File: config.mk
export PLATFORM = ihp-sg13g2
export DESIGN_NAME = fetch_pc_gen
export DESIGN_NICKNAME = d
export VERILOG_FILES = /design/src/rtl/fetch_pc_gen_pkg.sv /design/src/rtl/fetch_pc_gen_pred_fifo.sv /design/src/rtl/fetch_pc_gen.sv
export SDC_FILE = /design/constraint.sdc
export NUM_CORES = 1
export LEC_CHECK = 0
export BUFFER_PORTS_ARGS = -buffer_cell sg13g2_buf_2
export CAP_MARGIN = 20
export CORE_UTILIZATION = 62
export CTS_CLUSTER_SIZE = 7
export DETAILED_ROUTE_END_ITERATION = 12
export PLACE_DENSITY = 0.86
export RECOVER_POWER = 50
export SLEW_MARGIN = 10
export SYNTH_ARGS = -nofsm -noshare
export SYNTH_HDL_FRONTEND = slang
export SYNTH_SLANG_ARGS = --single-unit
File: constraint.sdc
create_clock -name clk -period 5.7 [get_ports clk]
set_input_delay 0.57 -clock clk [delete_from_list [all_inputs] [get_ports clk]]
set_output_delay 0.57 -clock clk [all_outputs]
set_load 0.01 [all_outputs]
File: src/rtl/fetch_pc_gen_pkg.sv
// Shared types for the fetch PC generator; supplies ADDR_WIDTH / FETCH_FIFO_DEPTH defaults
// when no defines.vh has set them.
`ifndef ADDR_WIDTH
`define ADDR_WIDTH 16
`endif
`ifndef FETCH_FIFO_DEPTH
`define FETCH_FIFO_DEPTH 4
`endif

package fetch_pc_gen_pkg;
  localparam int AW      = `ADDR_WIDTH;
  localparam int ENTRY_W = 2*AW + 1;

  typedef struct packed {
    logic [AW-1:0] pc;
    logic [AW-1:0] pred_next;
    logic          hit;
  } pred_entry_t;

  // Sequential successor; wraps modulo 2^AW.
  function automatic logic [AW-1:0] pc_inc(input logic [AW-1:0] p);
    return p + {{(AW-1){1'b0}}, 1'b1};
  endfunction
endpackage

File: src/rtl/fetch_pc_gen_pred_fifo.sv
// In-flight prediction FIFO; zero-latency head, clear beats push/pop.
// A push is accepted when not full, or when full with a simultaneous pop.
module pred_fifo
  import fetch_pc_gen_pkg::*;
#(
  parameter int DEPTH = 4
) (
  input  logic        clk,
  input  logic        rst,
  input  logic        push,
  input  logic        pop,
  input  logic        clear,
  input  pred_entry_t push_dat,
  output logic        full,
  output logic        empty,
  output pred_entry_t head_dat
);
  localparam int PW = $clog2(DEPTH);
  localparam int CW = PW + 1;
  localparam logic [CW-1:0] FULL_CNT = CW'(DEPTH);

  pred_entry_t   mem_q [DEPTH];
  logic [PW-1:0] head_q, head_d, tail_q, tail_d;
  logic [CW-1:0] count_q, count_d;
  logic          push_ok, pop_ok;

  assign full     = (count_q == FULL_CNT);
  assign empty    = (count_q == '0);
  assign head_dat = mem_q[head_q];
  assign pop_ok   = pop && !empty;
  assign push_ok  = push && (!full || pop_ok);

  always_comb begin
    head_d  = head_q;
    tail_d  = tail_q;
    count_d = count_q;
    if (clear) begin
      head_d  = '0;
      tail_d  = '0;
      count_d = '0;
    end else begin
      if (push_ok) tail_d = tail_q + PW'(1);
      if (pop_ok)  head_d = head_q + PW'(1);
      case ({push_ok, pop_ok})
        2'b10:   count_d = count_q + CW'(1);
        2'b01:   count_d = count_q - CW'(1);
        default: count_d = count_q;
      endcase
    end
  end

  always_ff @(posedge clk or posedge rst) begin
    if (rst) begin
      head_q  <= '0;
      tail_q  <= '0;
      count_q <= '0;
    end else begin
      head_q  <= head_d;
      tail_q  <= tail_d;
      count_q <= count_d;
    end
  end

  // Storage needs no reset: count gates every read.
  always_ff @(posedge clk) begin
    if (push_ok && !clear) mem_q[tail_q] <= push_dat;
  end
endmodule

File: src/rtl/fetch_pc_gen.sv
// Fetch PC generator: table-driven next-PC, in-flight check, redirect/flush and table training.
// Optional FETCH_PRED_STATS_EN adds saturating resolve / mispredict counters.
module fetch_pc_gen
  import fetch_pc_gen_pkg::*;
#(
  parameter int            DEPTH    = `FETCH_FIFO_DEPTH,
  parameter logic [AW-1:0] RESET_PC = '0
) (
  input  logic          clk,
  input  logic          reset,
  input  logic          stall,
  output logic [AW-1:0] pc,
  output logic          pc_valid,
  output logic [AW-1:0] pred_next,
  output logic [AW-1:0] lut_read_key,
  input  logic [AW-1:0] lut_read_val,
  input  logic          lut_read_valid,
  input  logic          resolve_valid,
  input  logic          resolve_taken,
  input  logic [AW-1:0] resolve_target,
  output logic          flush,
  output logic          lut_write,
  output logic [AW-1:0] lut_write_key,
  output logic [AW-1:0] lut_write_val
`ifdef FETCH_PRED_STATS_EN
  ,
  output logic [31:0]   resolve_count,
  output logic [31:0]   mispredict_count
`endif
);
  logic [AW-1:0] pc_q, pc_d;
  logic          flush_q, flush_d;
  logic          lut_write_q, lut_write_d;
  logic [AW-1:0] lut_write_key_q, lut_write_key_d;
  logic [AW-1:0] lut_write_val_q, lut_write_val_d;
  logic [AW-1:0] actual;
  logic          fifo_full, fifo_empty, pop, fire, mispredict;
  pred_entry_t   head, push_dat;

  assign pred_next    = lut_read_valid ? lut_read_val : pc_inc(pc_q);
  assign lut_read_key = pc_q;
  assign actual       = resolve_taken ? resolve_target : pc_inc(head.pc);
  assign pop          = resolve_valid && !fifo_empty;
  assign mispredict   = pop && (actual != head.pred_next);
  assign fire         = !stall && !mispredict && (!fifo_full || pop);
  assign push_dat     = '{pc: pc_q, pred_next: pred_next, hit: lut_read_valid};

  pred_fifo #(.DEPTH(DEPTH)) u_fifo (
    .clk      (clk),
    .rst      (reset),
    .push     (fire),
    .pop      (pop),
    .clear    (mispredict),
    .push_dat (push_dat),
    .full     (fifo_full),
    .empty    (fifo_empty),
    .head_dat (head)
  );

  always_comb begin
    pc_d            = pc_q;
    lut_write_key_d = lut_write_key_q;
    lut_write_val_d = lut_write_val_q;
    if (mispredict)  pc_d = actual;
    else if (fire)   pc_d = pred_next;
    flush_d     = mispredict;
    // Train on taken branches the table missed or pointed elsewhere.
    lut_write_d = pop && resolve_taken && (!head.hit || head.pred_next != resolve_target);
    if (lut_write_d) begin
      lut_write_key_d = head.pc;
      lut_write_val_d = resolve_target;
    end
  end

  always_ff @(posedge clk or posedge reset) begin
    if (reset) begin
      pc_q            <= RESET_PC;
      flush_q         <= 1'b0;
      lut_write_q     <= 1'b0;
      lut_write_key_q <= '0;
      lut_write_val_q <= '0;
    end else begin
      pc_q            <= pc_d;
      flush_q         <= flush_d;
      lut_write_q     <= lut_write_d;
      lut_write_key_q <= lut_write_key_d;
      lut_write_val_q <= lut_write_val_d;
    end
  end

  assign pc            = pc_q;
  assign pc_valid      = fire;
  assign flush         = flush_q;
  assign lut_write     = lut_write_q;
  assign lut_write_key = lut_write_key_q;
  assign lut_write_val = lut_write_val_q;

`ifdef FETCH_PRED_STATS_EN
  logic [31:0] resolve_count_q, resolve_count_d;
  logic [31:0] mispredict_count_q, mispredict_count_d;

  always_comb begin
    resolve_count_d    = resolve_count_q;
    mispredict_count_d = mispredict_count_q;
    if (pop && resolve_count_q != '1)           resolve_count_d    = resolve_count_q + 32'd1;
    if (mispredict && mispredict_count_q != '1) mispredict_count_d = mispredict_count_q + 32'd1;
  end

  always_ff @(posedge clk or posedge reset) begin
    if (reset) begin
      resolve_count_q    <= '0;
      mispredict_count_q <= '0;
    end else begin
      resolve_count_q    <= resolve_count_d;
      mispredict_count_q <= mispredict_count_d;
    end
  end

  assign resolve_count    = resolve_count_q;
  assign mispredict_count = mispredict_count_q;
`endif
endmodule

* After elaboration in Yosys (flattened, before gate mapping)
Memories as Yosys holds them, arrays and structs flattened.
Cells that the tools add are included.
W data, S select, Z words.
** Word-level totals
- Bits in registers :: 57
- Bits in writable memories :: 132
- Input port bits :: 38
- Output and inout port bits :: 83
- Logic and storage cells :: 54
- Memories kept :: 1
** Memory list
- u_fifo.mem_q :: depth 4, bits a word 33, rd ports 1, clocked after Yosys merged registers in 0, write ports 1, line fetch_pc_gen_pred_fifo.sv:22 : pred_entry_t mem_q [DEPTH];
** Operators by class
- Add/sub/neg operators :: 6
- Eq/ne operators :: 5
- Mux-type cells :: 12
- Reduce and logical (&&, ||, !) cells :: 22
** Operators by type and width (number)
- $mux W16 :: 4
- $add A16 B1 Y16 const B :: 2
- $ne A16 B16 Y1 :: 2
- $logic_and A1 B1 Y1 :: 9
- $mux W2 :: 4
- $pmux W3 S2 :: 1
- $reduce_bool A2 Y1 :: 3
- $logic_not A1 Y1 :: 5
- $add A2 B1 Y2 const B :: 2
- $add A3 B1 Y3 const B :: 1
- $eq A3 B3 Y1 const B :: 1
- $logic_not A3 Y1 :: 1
- $logic_or A1 B1 Y1 :: 3
- $mux W3 :: 1
- $reduce_bool A3 Y1 :: 1
- $sub A3 B1 Y3 const B :: 1
- $eq A2 B1 Y1 const B :: 1
- $eq A2 B2 Y1 const B :: 1
- $mux W1 :: 2

* Depth between registers and ports, before layout
Gate-level depths: netlist (run 1).
An unclocked memory read counts as a cell.
- Depth in word-level cells :: 12
- Mapped depth :: 18
- Mapped depth without buffers :: 10

* Cells and area by module
A second synthesis (run 1) with hierarchy kept.
** Second synthesis, totals
- Cells, all modules :: 860
- Area total of the unflattened synthesis :: 18575.3 µm²
** By module, submodules not included
- pred_fifo :: times used 1, cells each 379, area an instance 11465.2 µm², seq. area each 6809.4 µm²
- fetch_pc_gen :: times used 1, cells each 481, area an instance 7110.1 µm², seq. area each 2449.4 µm²

* Worst setup path after synthesis (run 1)
Ideal clock, no wire load.
- Kind :: register to output
- Start :: reg u_fifo.head_q[0]
- End :: out pc_valid
- Data arrival time :: 2.157 ns
- Data required time :: 5.130 ns
- Path slack :: 2.973 ns
- Stages on the path, launching flop included :: 18
- Path buffers :: 7
- Cells stage by stage :: dfrbpq_1 buf_8 buf_16 mux4_1 buf_8 nand4_1 buf_4 or3_1 a221oi_1 xnor2_1 nor4_2 and4_1 buf_8 buf_16 nand2b_2 buf_16 inv_8 nor2_1
** On the way
- Word-level cells in the longest chain between the ends :: 8
** Ends and longest elaborated chain
- start, declared :: line fetch_pc_gen_pred_fifo.sv:23 : logic [PW-1:0] head_q, head_d, tail_q, tail_d;
- start signal, assigned :: line fetch_pc_gen_pred_fifo.sv:54 : head_q <= '0;
- start signal, assigned :: line fetch_pc_gen_pred_fifo.sv:58 : head_q <= head_d;
- $mem_v2 Z4 W33 *
- $add A16 B1 Y16 :: line fetch_pc_gen_pkg.sv:22 : return p + {{(AW-1){1'b0}}, 1'b1};
- $mux W16 :: line fetch_pc_gen.sv:42 : assign actual = resolve_taken ? resolve_target : pc_inc(head.pc);
- $ne A16 B16 Y1 * :: line fetch_pc_gen.sv:44 : assign mispredict = pop && (actual != head.pred_next);
- $logic_and A1 B1 Y1 * :: line fetch_pc_gen.sv:44
- named net flush_d :: line fetch_pc_gen.sv:32 : logic flush_q, flush_d;
- $logic_not A1 Y1 * :: line fetch_pc_gen.sv:45 : assign fire = !stall && !mispredict && (!fifo_full || pop);
- $logic_and A1 B1 Y1 * (2 in a row) :: line fetch_pc_gen.sv:45
- end, declared :: line fetch_pc_gen.sv:13 : output logic pc_valid,
Mark *: on every way through the listed nets, which the timed path passes. The rest lies on a longest branch.

* Worst setup path after layout (run 1)
Same ends and word-level chain as after synthesis.

==> flow_summary_export.csv, run 1 <==
group,metric,value,unit
detailed_routing,metal2_length,18.49,mm
detailed_routing,metal3_wirelength,17.21,mm
synth,yosysSeqAreaShare,0.4946,
timing,maxSlewViolCount,0,
floorplan,placement_rows,45,
floorplan,start_util,0.6351,
power_and_ir_drop,p_leak,662.7,nW
hold_path,min_path_type,"flip-flop to flip-flop",
synth,synth_area_leader_cell,"dfrbpq_1",
finish,design_area,21360,um2
synth,ys_types,35,
critical_path,r2r_end,"u_fifo.mem_q[1][26]",
critical_path,crit_required,5.13,ns
floorplan,die_y,208.8,um
finish,drive_gt1_frac,0.08318,
placed_design,gp_congestion,0.5228,
placed_design,dp.final_hpwl,28.59,mm
synth,yosys_warnings,1,
synth,synth_area_leaders,"dfrbpq_1 (49%), mux2_1 (19%), mux4_1 (6.9%)",
timing,drv_fanout,1,
clocking,insertion_delay,0.38,ns
power_and_ir_drop,powerDensity,269.1,nW/um2
global_routing,grt_pass1_wl,55.78,mm
global_routing,grt_pass1_vias,7470,
job,cap_violations,0,
clocking,postCtsSetupBuffers,0,
timing,fin_crit_sh,0.7416,
floorplan,die_x,208.8,um
clocking,cts_max_level,5,
critical_path,rr_startpoint,"u_fifo.head_q[0]",
clocking,cts_root_buf,"buf_8",
power_and_ir_drop,vdd_drop_max,3115,uV
critical_path,start_kind,"flip-flop",
global_routing,grt_util_all_layers,0.1138,
detailed_routing,dr.first_iter.drc_count,436,
finish,syn_to_final_growth,14.12,%
critical_path,r2r_setup_slack,1.61,ns
timing,fmax,0.2366,GHz
floorplan,die-area,43580,um2
critical_path,crit_arrival,3.66,ns
placed_design,io_buffer_count,120,
timing,slew_headroom,0.7765,
synth,synth_cells,854,
power_and_ir_drop,swShare,0.2535,
placed_design,place_area,20000,um2
status,violations,"fanout limit",
detailed_routing,drtAntennaViolNets,0,
detailed_routing,wl_per_cell,33.28,um
floorplan,well_tap_count,0,
synth,ys_ff_latch,189,
power_and_ir_drop,power_frac_clock,0.216,
hold_path,hold_end,"lut_write_key[11]",
hold_path,hold_depth,1,
power_and_ir_drop,pwr-share-comb,0.275,
detailed_routing,drc,0,
clocking,cts_hold_buffers,0,
timing,fin_setup_tns,0,ns
placed_design,pre_cts_ws,1.665,ns
timing,setup_ws,1.473,ns
power_and_ir_drop,seqPwrFrac,0.508,
timing,hold_violations,0,
finish,final_nets,1155,
timing,tightestPinTransition,0.5605,ns
clocking,cts_tree,"done",
clocking,clkSinkCount,189,
critical_path,worst_setup_path_end_kind,"output pin",
global_routing,gr-total-overflow,0,
synth,syn_area,18720,um2
detailed_routing,via_count,7225,
global_routing,antenna_found_initial,0,
clocking,ctsResizeCount,0,
global_routing,grt_max_degree,17,
clocking,path_clk_slew,0.03,ns
timing,rsz0062_at_grt,"false",
detailed_routing,metal4RoutedLength,1.485,mm
finish,final_cell_mix,"mux2_1 (200), dfrbpq_1 (189), buf_1 (158)",
timing,fin_crit,4.227,ns
critical_path,rr_worst_depth,15,
critical_path,critical_path_class,"flip-flop to output pin",
floorplan,design.core.area,29470,um2
timing,finClkSkew,0.01167,ns
detailed_routing,via_per_inst,6.462,
power_and_ir_drop,internal_power,4.291,mW
synth,synth_top_area_share,0.4946,
critical_path,cp_max_fo,8,
finish,layout_commonest_cell,"mux2_1",
timing,whs,0.3120,ns
clocking,cts_buffers,49,
hold_path,hp-start,"lut_write_key[11]",
finish,antenna_cells,0,
synth,syn_area_per_cell,21.92,um2
clocking,cts.path.max_buffers,3,
status,outcome,"finished, violations left",
detailed_routing,drt_first_pass_iters,5,
power_and_ir_drop,p_sw,1.457,mW
detailed_routing,routed_wl,37.21,mm
timing,setup_viol,0,
floorplan,num_io_pins,121,
synth_stat cells (all sizes together):
cell    instances
a22oi           8
nand2b          7
and3            6
nor4           11
nor2           21
or2             5
or3             2
nand2          41
buf           116
nand4           9
xnor2          35
mux2          200
and4            7
nor3           14
mux4           34
xor2           21
a21oi          15
nor2b          10
and2            9
or4             2
tiehi           1
a21o            4
nand3          15
a221oi          9
dfrbpq        189
inv            21
o21ai          42
worst max-delay path, stage by stage (launching register included):
cell and delay, ns:
dfrbpq_1 0.39, buf_1 0.38, buf_1 0.26, buf_1 0.39
mux4_1 0.43, xnor2_1 0.11, nand3_1 0.13, or2_1 0.14
a22oi_1 0.13, and4_1 0.20, and4_1 0.24, nand2b_1 0.25
inv_8 0.08, nor2_1 0.07, buf_2 0.11
metal layers:
| metal | track usage | part of all wire |
|---|---|---|
| Metal5 | 0 | 0.00067 |
| Metal4 | 0.004497 | 0.040 |
| Metal3 | 0.1859 | 0.46 |
| Metal2 | 0.2736 | 0.50 |
state kept, by name, summed over array words and instances (netlist names):
| register | cells |
|---|---|
| flush | 1 |
| lut_read_key | 16 |
| lut_write | 1 |
| lut_write_key | 16 |
| lut_write_val | 16 |
| u_fifo.count_q | 3 |
| u_fifo.head_q | 2 |
| u_fifo.mem_q | 132 |
| u_fifo.tail_q | 2 |
power by group through the flow:
stage               clock network (mW)  registers [mW]  logic (mW)
floorplan                            0            2.85        1.22
global placement                     0            2.92        1.58
detailed placement                   0            2.93        1.61
CTS                               1.25            2.93        1.63
global route                      1.30            2.97        1.71
finish                            1.24            2.92        1.58
stage by stage:
step | total power, mW | utilization | cells
after floorplan | 4.068 | - | 985
after global placement | 4.499 | 0.6784 | 1066
after detailed placement | 4.543 | 0.6784 | 1066
after CTS | 5.797 | 0.7300 | 1118
after global routing | 5.974 | 0.7248 | 1118
final | 5.749 | 0.7248 | 1118
cell families after synthesis:
logic type,Yosys count,synth area share
XOR/XNOR,56,0.04342
AND/OR/NAND/NOR,159,0.07918
multiplexers,234,0.2630
flip-flops,189,0.4946
other,1,0.0003877
buffers and inverters,137,0.07744
AO/OA/AOI/OAI,78,0.04195
worst max path at each step:
stage | endpoint | startpoint | cells after the start
3_3_place_gp | u_fifo.mem_q[1][27] | u_fifo.head_q[0] | 15
2_1_floorplan | pc_valid | u_fifo.head_q[0] | 17
4_1_cts | pc_valid | u_fifo.head_q[0] | 14
3_5_place_dp | u_fifo.mem_q[1][26] | u_fifo.head_q[0] | 15
5_1_grt | pc_valid | u_fifo.head_q[0] | 14
6_report | pc_valid | u_fifo.head_q[0] | 14
layout make-up:
class                   instances  area [um2]
clock buffers                  49        1504
clock inverters                 3       16.33
fillers                      1233        8110
inverters                      21       127.0
multi-input cells             527        8000
flip-flops and latches        189        9259
tie cells                     132       958.0
repair buffers                197        1501
Note: power is estimated with default switching activity, not from simulation.
==> run 2, diff against run 1 <==
--- a/config.mk
+++ b/config.mk
@@ -7,10 +7,10 @@
 export LEC_CHECK = 0
 export BUFFER_PORTS_ARGS = -buffer_cell sg13g2_buf_2
 export CAP_MARGIN = 20
-export CORE_UTILIZATION = 62
+export CORE_UTILIZATION = 53
 export CTS_CLUSTER_SIZE = 7
 export DETAILED_ROUTE_END_ITERATION = 12
-export PLACE_DENSITY = 0.86
+export PLACE_DENSITY = 0.78
 export RECOVER_POWER = 50
 export SLEW_MARGIN = 10
 export SYNTH_ARGS = -nofsm -noshare
==> constraint.sdc (replaced) <==
create_clock -name clk -period 3.65 [get_ports clk]
set_input_delay 0.365 -clock clk [delete_from_list [all_inputs] [get_ports clk]]
set_output_delay 0.365 -clock clk [all_outputs]
set_load 0.01 [all_outputs]
==> flow_summary_export.csv, run 2 (same netlist as run 1, synthesis figures left out) <==
group,metric,value,unit
global_routing,metal4_usage,0.004157,
power_and_ir_drop,internal_power,6.719,mW
placed_design,io_buffer_count,120,
detailed_routing,drc,0,
timing,fin_setup_tns,0,ns
placed_design,pre_cts_ws,0.4129,ns
power_and_ir_drop,power_frac_clock,0.217,
timing,drv_fanout,1,
global_routing,grt_max_degree,17,
hold_path,min_path_type,"input port to flip-flop",
floorplan,start_util,0.5385,
finish,final_cell_mix,"mux2_1 (200), dfrbpq_1 (188), buf_1 (152)",
finish,syn_to_final_growth,15.09,%
global_routing,gr-total-overflow,0,
critical_path,cp_max_fo,8,
power_and_ir_drop,seqPwrFrac,0.507,
placed_design,gp_congestion,0.5624,
critical_path,rr_startpoint,"u_fifo.head_q[0]",
floorplan,num_io_pins,121,
finish,final_nets,1167,
power_and_ir_drop,swShare,0.2530,
detailed_routing,wl_per_cell,33.44,um
floorplan,die-area,49700,um2
critical_path,start_kind,"flip-flop",
floorplan,design.core.area,34760,um2
detailed_routing,via_count,7146,
timing,tightestPinTransition,0.6467,ns
critical_path,r2r_end,"u_fifo.mem_q[3][23]",
clocking,cts_root_buf,"buf_8",
power_and_ir_drop,pwr-share-comb,0.276,
finish,antenna_cells,0,
critical_path,r2r_setup_slack,0.42,ns
status,violations,"fanout limit",
job,cap_violations,0,
power_and_ir_drop,vdd_drop_max,4910,uV
global_routing,grt_pass1_wl,56.04,mm
clocking,clkSinkCount,189,
detailed_routing,drt_first_pass_iters,4,
critical_path,startpoint,"u_fifo.head_q[0]",
floorplan,die_y,222.9,um
timing,setup_viol,0,
status,outcome,"finished, violations left",
timing,slew_headroom,0.7421,
finish,stdcell_count,1130,
timing,fin_crit_sh,0.9545,
floorplan,well_tap_count,0,
clocking,path_clk_slew,0.03,ns
global_routing,grt_pass1_vias,7403,
hold_path,hold_depth,2,
detailed_routing,drtAntennaViolNets,0,
timing,fmax,0.2870,GHz
floorplan,placement_rows,49,
global_routing,grt_util_all_layers,0.1009,
critical_path,worst_setup_path_end_kind,"output pin",
clocking,cts_tree,"done",
global_routing,antenna_found_initial,0,
global_routing,grtUsagemetal2,0.2377,
detailed_routing,routed_wl,37.79,mm
detailed_routing,dr.first_iter.drc_count,418,
critical_path,crit_required,3.28,ns
critical_path,crit_arrival,3.12,ns
power_and_ir_drop,p_total,8.996,mW
clocking,cts_buffers,49,
timing,fin_crit,3.484,ns
hold_path,hp-start,"resolve_target[14]",
timing,setup_ws,0.1659,ns
finish,fillers,1674,
critical_path,critical_path_class,"flip-flop to output pin",
power_and_ir_drop,p_sw,2.276,mW
global_routing,use_metal3,0.1683,
finish,layout_commonest_cell,"mux2_1",
timing,hold_violations,0,
placed_design,dp.cells,1076,
finish,top_register,"u_fifo.mem_q",
finish,largest_reg_flops,132,
timing,maxSlewViolCount,0,
timing,finClkSkew,0.006347,ns
clocking,cts_max_level,5,
hold_path,hold_end,"lut_write_val[14]",
power_and_ir_drop,powerDensity,417.5,nW/um2
finish,drive_gt1_frac,0.1000,
detailed_routing,via_per_inst,6.324,
power_and_ir_drop,p_leak,978.6,nW
clocking,insertion_delay,0.38,ns
critical_path,rr_worst_depth,11,
placed_design,dp.final_hpwl,29.24,mm
timing,rsz0062_at_grt,"false",
clocking,cts.path.max_buffers,3,
global_routing,top_usage_layer,"Metal2",
floorplan,die_x,222.9,um
-- run 2: cell count changes in the layout (fill, tap and decap cells not counted) --
cell,delta
buf_1,-6
buf_2,+13
buf_4,+2
buf_8,+3
dfrbpq_1,-1
dfrbpq_2,+1
nand2b_1,-1
nand2b_2,+1
-- run 2: power by group through the flow --
stage | registers [mW] | logic [mW] | clock network (mW)
after global placement | 4.57 | 2.50 | 0
after CTS | 4.57 | 2.56 | 1.97
final | 4.56 | 2.48 | 1.95
after global routing | 4.64 | 2.68 | 2.05
after floorplan | 4.45 | 1.90 | 0
after detailed placement | 4.59 | 2.54 | 0
-- run 2: area by class of cell --
class | instances | area [um2] | area share
sequential | 189 | 9261 | 0.4298
timing repair buffer | 209 | 1675 | 0.07773
clock inverter | 3 | 16.33 | 0.0007579
clock buffer | 49 | 1504 | 0.06981
tie | 132 | 958.0 | 0.04446
inverter | 21 | 127.0 | 0.005895
multi-input combinational | 527 | 8005 | 0.3715
-- run 2: metrics by stage --
step / hold WS, ns / util / cell area [um2]
after floorplan: 0.2738 / - / 19670
after global placement: 0.2944 / 0.5796 / 20150
final: 0.2135 / 0.6198 / 21550
after detailed placement: 0.2958 / 0.5796 / 20150
after CTS: 0.1757 / 0.6234 / 21670
after global routing: 0.1838 / 0.6198 / 21550
-- run 2: critical path, cell delays in order (launching register included) --
cell and delay [ns]:
dfrbpq_1 0.27, buf_1 0.24, buf_1 0.28, mux4_1 0.40, xnor2_1 0.10, nand3_1 0.14, a221oi_1 0.21, nand3_1 0.11
nor4_1 0.15, and4_1 0.29, nand2b_2 0.22, inv_8 0.06, nor2_1 0.14, buf_2 0.13
-- run 2: timing repair --
item	CTS	global route
resized for setup	0	2
setup buffers	0	2
setup endpoints to repair	0	1
hold buffers	0	0
-- run 2: worst max-delay path by stage --
stage	end	slack, ns	cells after the start
after floorplan	pc_valid	1.13	17
after global placement	u_fifo.mem_q[3][23]	0.45	12
after detailed placement	u_fifo.mem_q[3][28]	0.41	12
after CTS	pc_valid	0.14	14
after global routing	pc_valid	0.01	13
final	pc_valid	0.17	13
-- run 2: per-layer routing --
layer	routed length [um]	vias to the layer above
Metal5	47	-
Metal4	1530	6
Metal3	17540	250
Metal2	18680	3292
Metal1	-	3598
==> run 3, diff against run 2 <==
--- a/config.mk
+++ b/config.mk
@@ -7,10 +7,12 @@
 export LEC_CHECK = 0
 export BUFFER_PORTS_ARGS = -buffer_cell sg13g2_buf_2
 export CAP_MARGIN = 20
-export CORE_UTILIZATION = 53
+export CELL_PAD_IN_SITES_DETAIL_PLACEMENT = 1
+export CELL_PAD_IN_SITES_GLOBAL_PLACEMENT = 1
+export CORE_UTILIZATION = 45
 export CTS_CLUSTER_SIZE = 7
 export DETAILED_ROUTE_END_ITERATION = 12
-export PLACE_DENSITY = 0.78
+export PLACE_DENSITY = 0.79
 export RECOVER_POWER = 50
 export SLEW_MARGIN = 10
 export SYNTH_ARGS = -nofsm -noshare
==> flow_summary_export.csv, run 3 (same netlist as run 1, synthesis figures left out) <==
group,metric,value,unit
finish,syn_to_final_growth,15.60,%
critical_path,rr_worst_depth,14,
power_and_ir_drop,p_sw,2.352,mW
placed_design,dp.final_hpwl,32.25,mm
floorplan,die_x,239.0,um
floorplan,start_util,0.4591,
detailed_routing,wl_per_cell,36.40,um
floorplan,well_tap_count,0,
detailed_routing,dr.first_iter.drc_count,373,
placed_design,gp_congestion,0.5271,
power_and_ir_drop,power_frac_clock,0.216,
clocking,clkSinkCount,189,
global_routing,grt_max_degree,17,
power_and_ir_drop,p_total,9.089,mW
timing,setup_ws,0.3251,ns
detailed_routing,via_count,7186,
finish,top_register,"u_fifo.mem_q",
critical_path,rr_startpoint,"u_fifo.head_q[0]",
detailed_routing,highest_layer,"Metal4",
finish,layout_commonest_cell,"mux2_1",
detailed_routing,via_per_inst,6.281,
status,outcome,"finished, violations left",
detailed_routing,metal4RoutedLength,809,um
critical_path,r2r_end,"u_fifo.mem_q[0][1]",
hold_path,min_path_type,"input port to flip-flop",
placed_design,io_buffer_count,120,
clocking,cts_buffers,49,
floorplan,num_io_pins,121,
timing,finClkSkew,0.02802,ns
status,violations,"fanout limit",
floorplan,die_y,239.0,um
critical_path,cp_max_fo,8,
timing,rsz0062_at_grt,"false",
floorplan,placement_rows,53,
power_and_ir_drop,internal_power,6.736,mW
hold_path,hold_end,"lut_write_val[15]",
power_and_ir_drop,swShare,0.2588,
timing,fin_setup_tns,0,ns
placed_design,pre_cts_ws,0.5319,ns
hold_path,hp-start,"resolve_target[15]",
power_and_ir_drop,p_leak,1237,nW
finish,drive_gt1_frac,0.1040,
timing,setup_viol,0,
job,cap_violations,0,
detailed_routing,drt_first_pass_iters,4,
hold_path,hold_depth,2,
clocking,cts_max_level,5,
finish,final_nets,1181,
finish,final_cell_mix,"mux2_1 (200), dfrbpq_1 (189), buf_1 (161)",
clocking,cts_hold_buffers,0,
timing,hold_violations,0,
power_and_ir_drop,seqPwrFrac,0.505,
timing,fmax,0.3008,GHz
detailed_routing,routed_wl,41.64,mm
timing,fin_crit,3.325,ns
timing,drv_fanout,1,
critical_path,worst_setup_path_end_kind,"output pin",
floorplan,die-area,57100,um2
power_and_ir_drop,powerDensity,420.0,nW/um2
global_routing,antenna_found_initial,0,
global_routing,gr-total-overflow,0,
critical_path,crit_arrival,2.96,ns
detailed_routing,metal2_length,21.81,mm
floorplan,design.core.area,40770,um2
timing,fin_crit_sh,0.9109,
detailed_routing,drc,0,
power_and_ir_drop,vdd_drop_max,4811,uV
critical_path,start_kind,"flip-flop",
power_and_ir_drop,pwr-share-comb,0.278,
finish,largest_reg_flops,132,
timing,tightestPinTransition,0.5007,ns
clocking,cts.path.max_buffers,3,
global_routing,grt_util_all_layers,0.09666,
timing,slew_headroom,0.8003,
critical_path,critical_path_class,"flip-flop to output pin",
finish,antenna_cells,0,
clocking,cts_tree,"done",
clocking,cts_root_buf,"buf_8",
critical_path,r2r_setup_slack,0.66,ns
finish,final_util,0.5308,
placed_design,place_area,20170,um2
detailed_routing,drtAntennaViolNets,0,
timing,maxSlewViolCount,0,
detailed_routing,metal3_wirelength,19.02,mm
critical_path,crit_required,3.28,ns
clocking,insertion_delay,0.39,ns
clocking,path_clk_slew,0.03,ns
global_routing,grt_pass1_vias,7742,
global_routing,grt_pass1_wl,61.80,mm
finish,design_area,21640,um2
[run 3: cell count changes in the layout (fill, tap and decap cells not counted)]
cell	change
dfrbpq_2	-1
and3_1	-1
and3_2	+1
buf_8	-1
buf_1	+9
dfrbpq_1	+1
and4_2	+1
and4_1	-1
buf_2	+6
[run 3: power groups by stage]
stage | combinational [mW] | clock [mW] | sequential, mW
floorplan | 1.90 | 0 | 4.45
global placement | 2.52 | 0 | 4.59
detailed placement | 2.58 | 0 | 4.61
CTS | 2.61 | 1.97 | 4.60
global route | 2.76 | 2.07 | 4.67
finish | 2.53 | 1.96 | 4.59
[run 3: through the flow]
stage | cells | hold slack (ns)
2_1_floorplan | 985 | 0.2738
3_3_place_gp | 1081 | 0.2966
3_5_place_dp | 1081 | 0.3012
4_1_cts | 1133 | 0.1811
5_1_grt | 1144 | 0.1232
6_report | 1144 | 0.1992
[run 3: how the worst max path moves through the flow]
stage,from,slack [ns],cells after the start,end
global route,u_fifo.head_q[1],0.03,14,pc_valid
CTS,u_fifo.head_q[0],0.08,13,pc_valid
finish,u_fifo.head_q[0],0.33,14,pc_valid
floorplan,u_fifo.head_q[0],1.13,17,pc_valid
detailed placement,u_fifo.head_q[0],0.53,13,u_fifo.mem_q[1][1]
global placement,u_fifo.head_q[0],0.64,13,pc_valid
[run 3: critical path, stage by stage, from the launching register on]
cell and delay (ns):
dfrbpq_1 0.19, buf_2 0.21, mux4_1 0.32, nand4_1 0.21, buf_1 0.20, nor4_2 0.20
a221oi_1 0.11, buf_4 0.11, xnor2_1 0.11, nor4_2 0.15, and4_2 0.27, nand2b_2 0.20
inv_8 0.06, nor2_1 0.10, buf_2 0.12
[run 3: timing repair]
action,4_1_cts,5_1_grt
setup buffers,0,11
setup endpoints to repair,0,1
gates resized for setup,0,4
[run 3: area by class of cell]
type / count / area [um2]
flip-flops and latches: 189 / 9259
multi-input cells: 527 / 8007
inverters: 21 / 127.0
clock inverters: 3 / 16.33
clock buffers: 49 / 1504
tie cells: 132 / 958.0
fillers: 2515 / 19130
repair buffers: 223 / 1771
[run 3: routing by layer]
metal	global-route usage	vias up
Metal1	-	3631
Metal2	0.2378	3429
Metal3	0.1563	126
Metal4	0.001071	0
Metal5	0	-
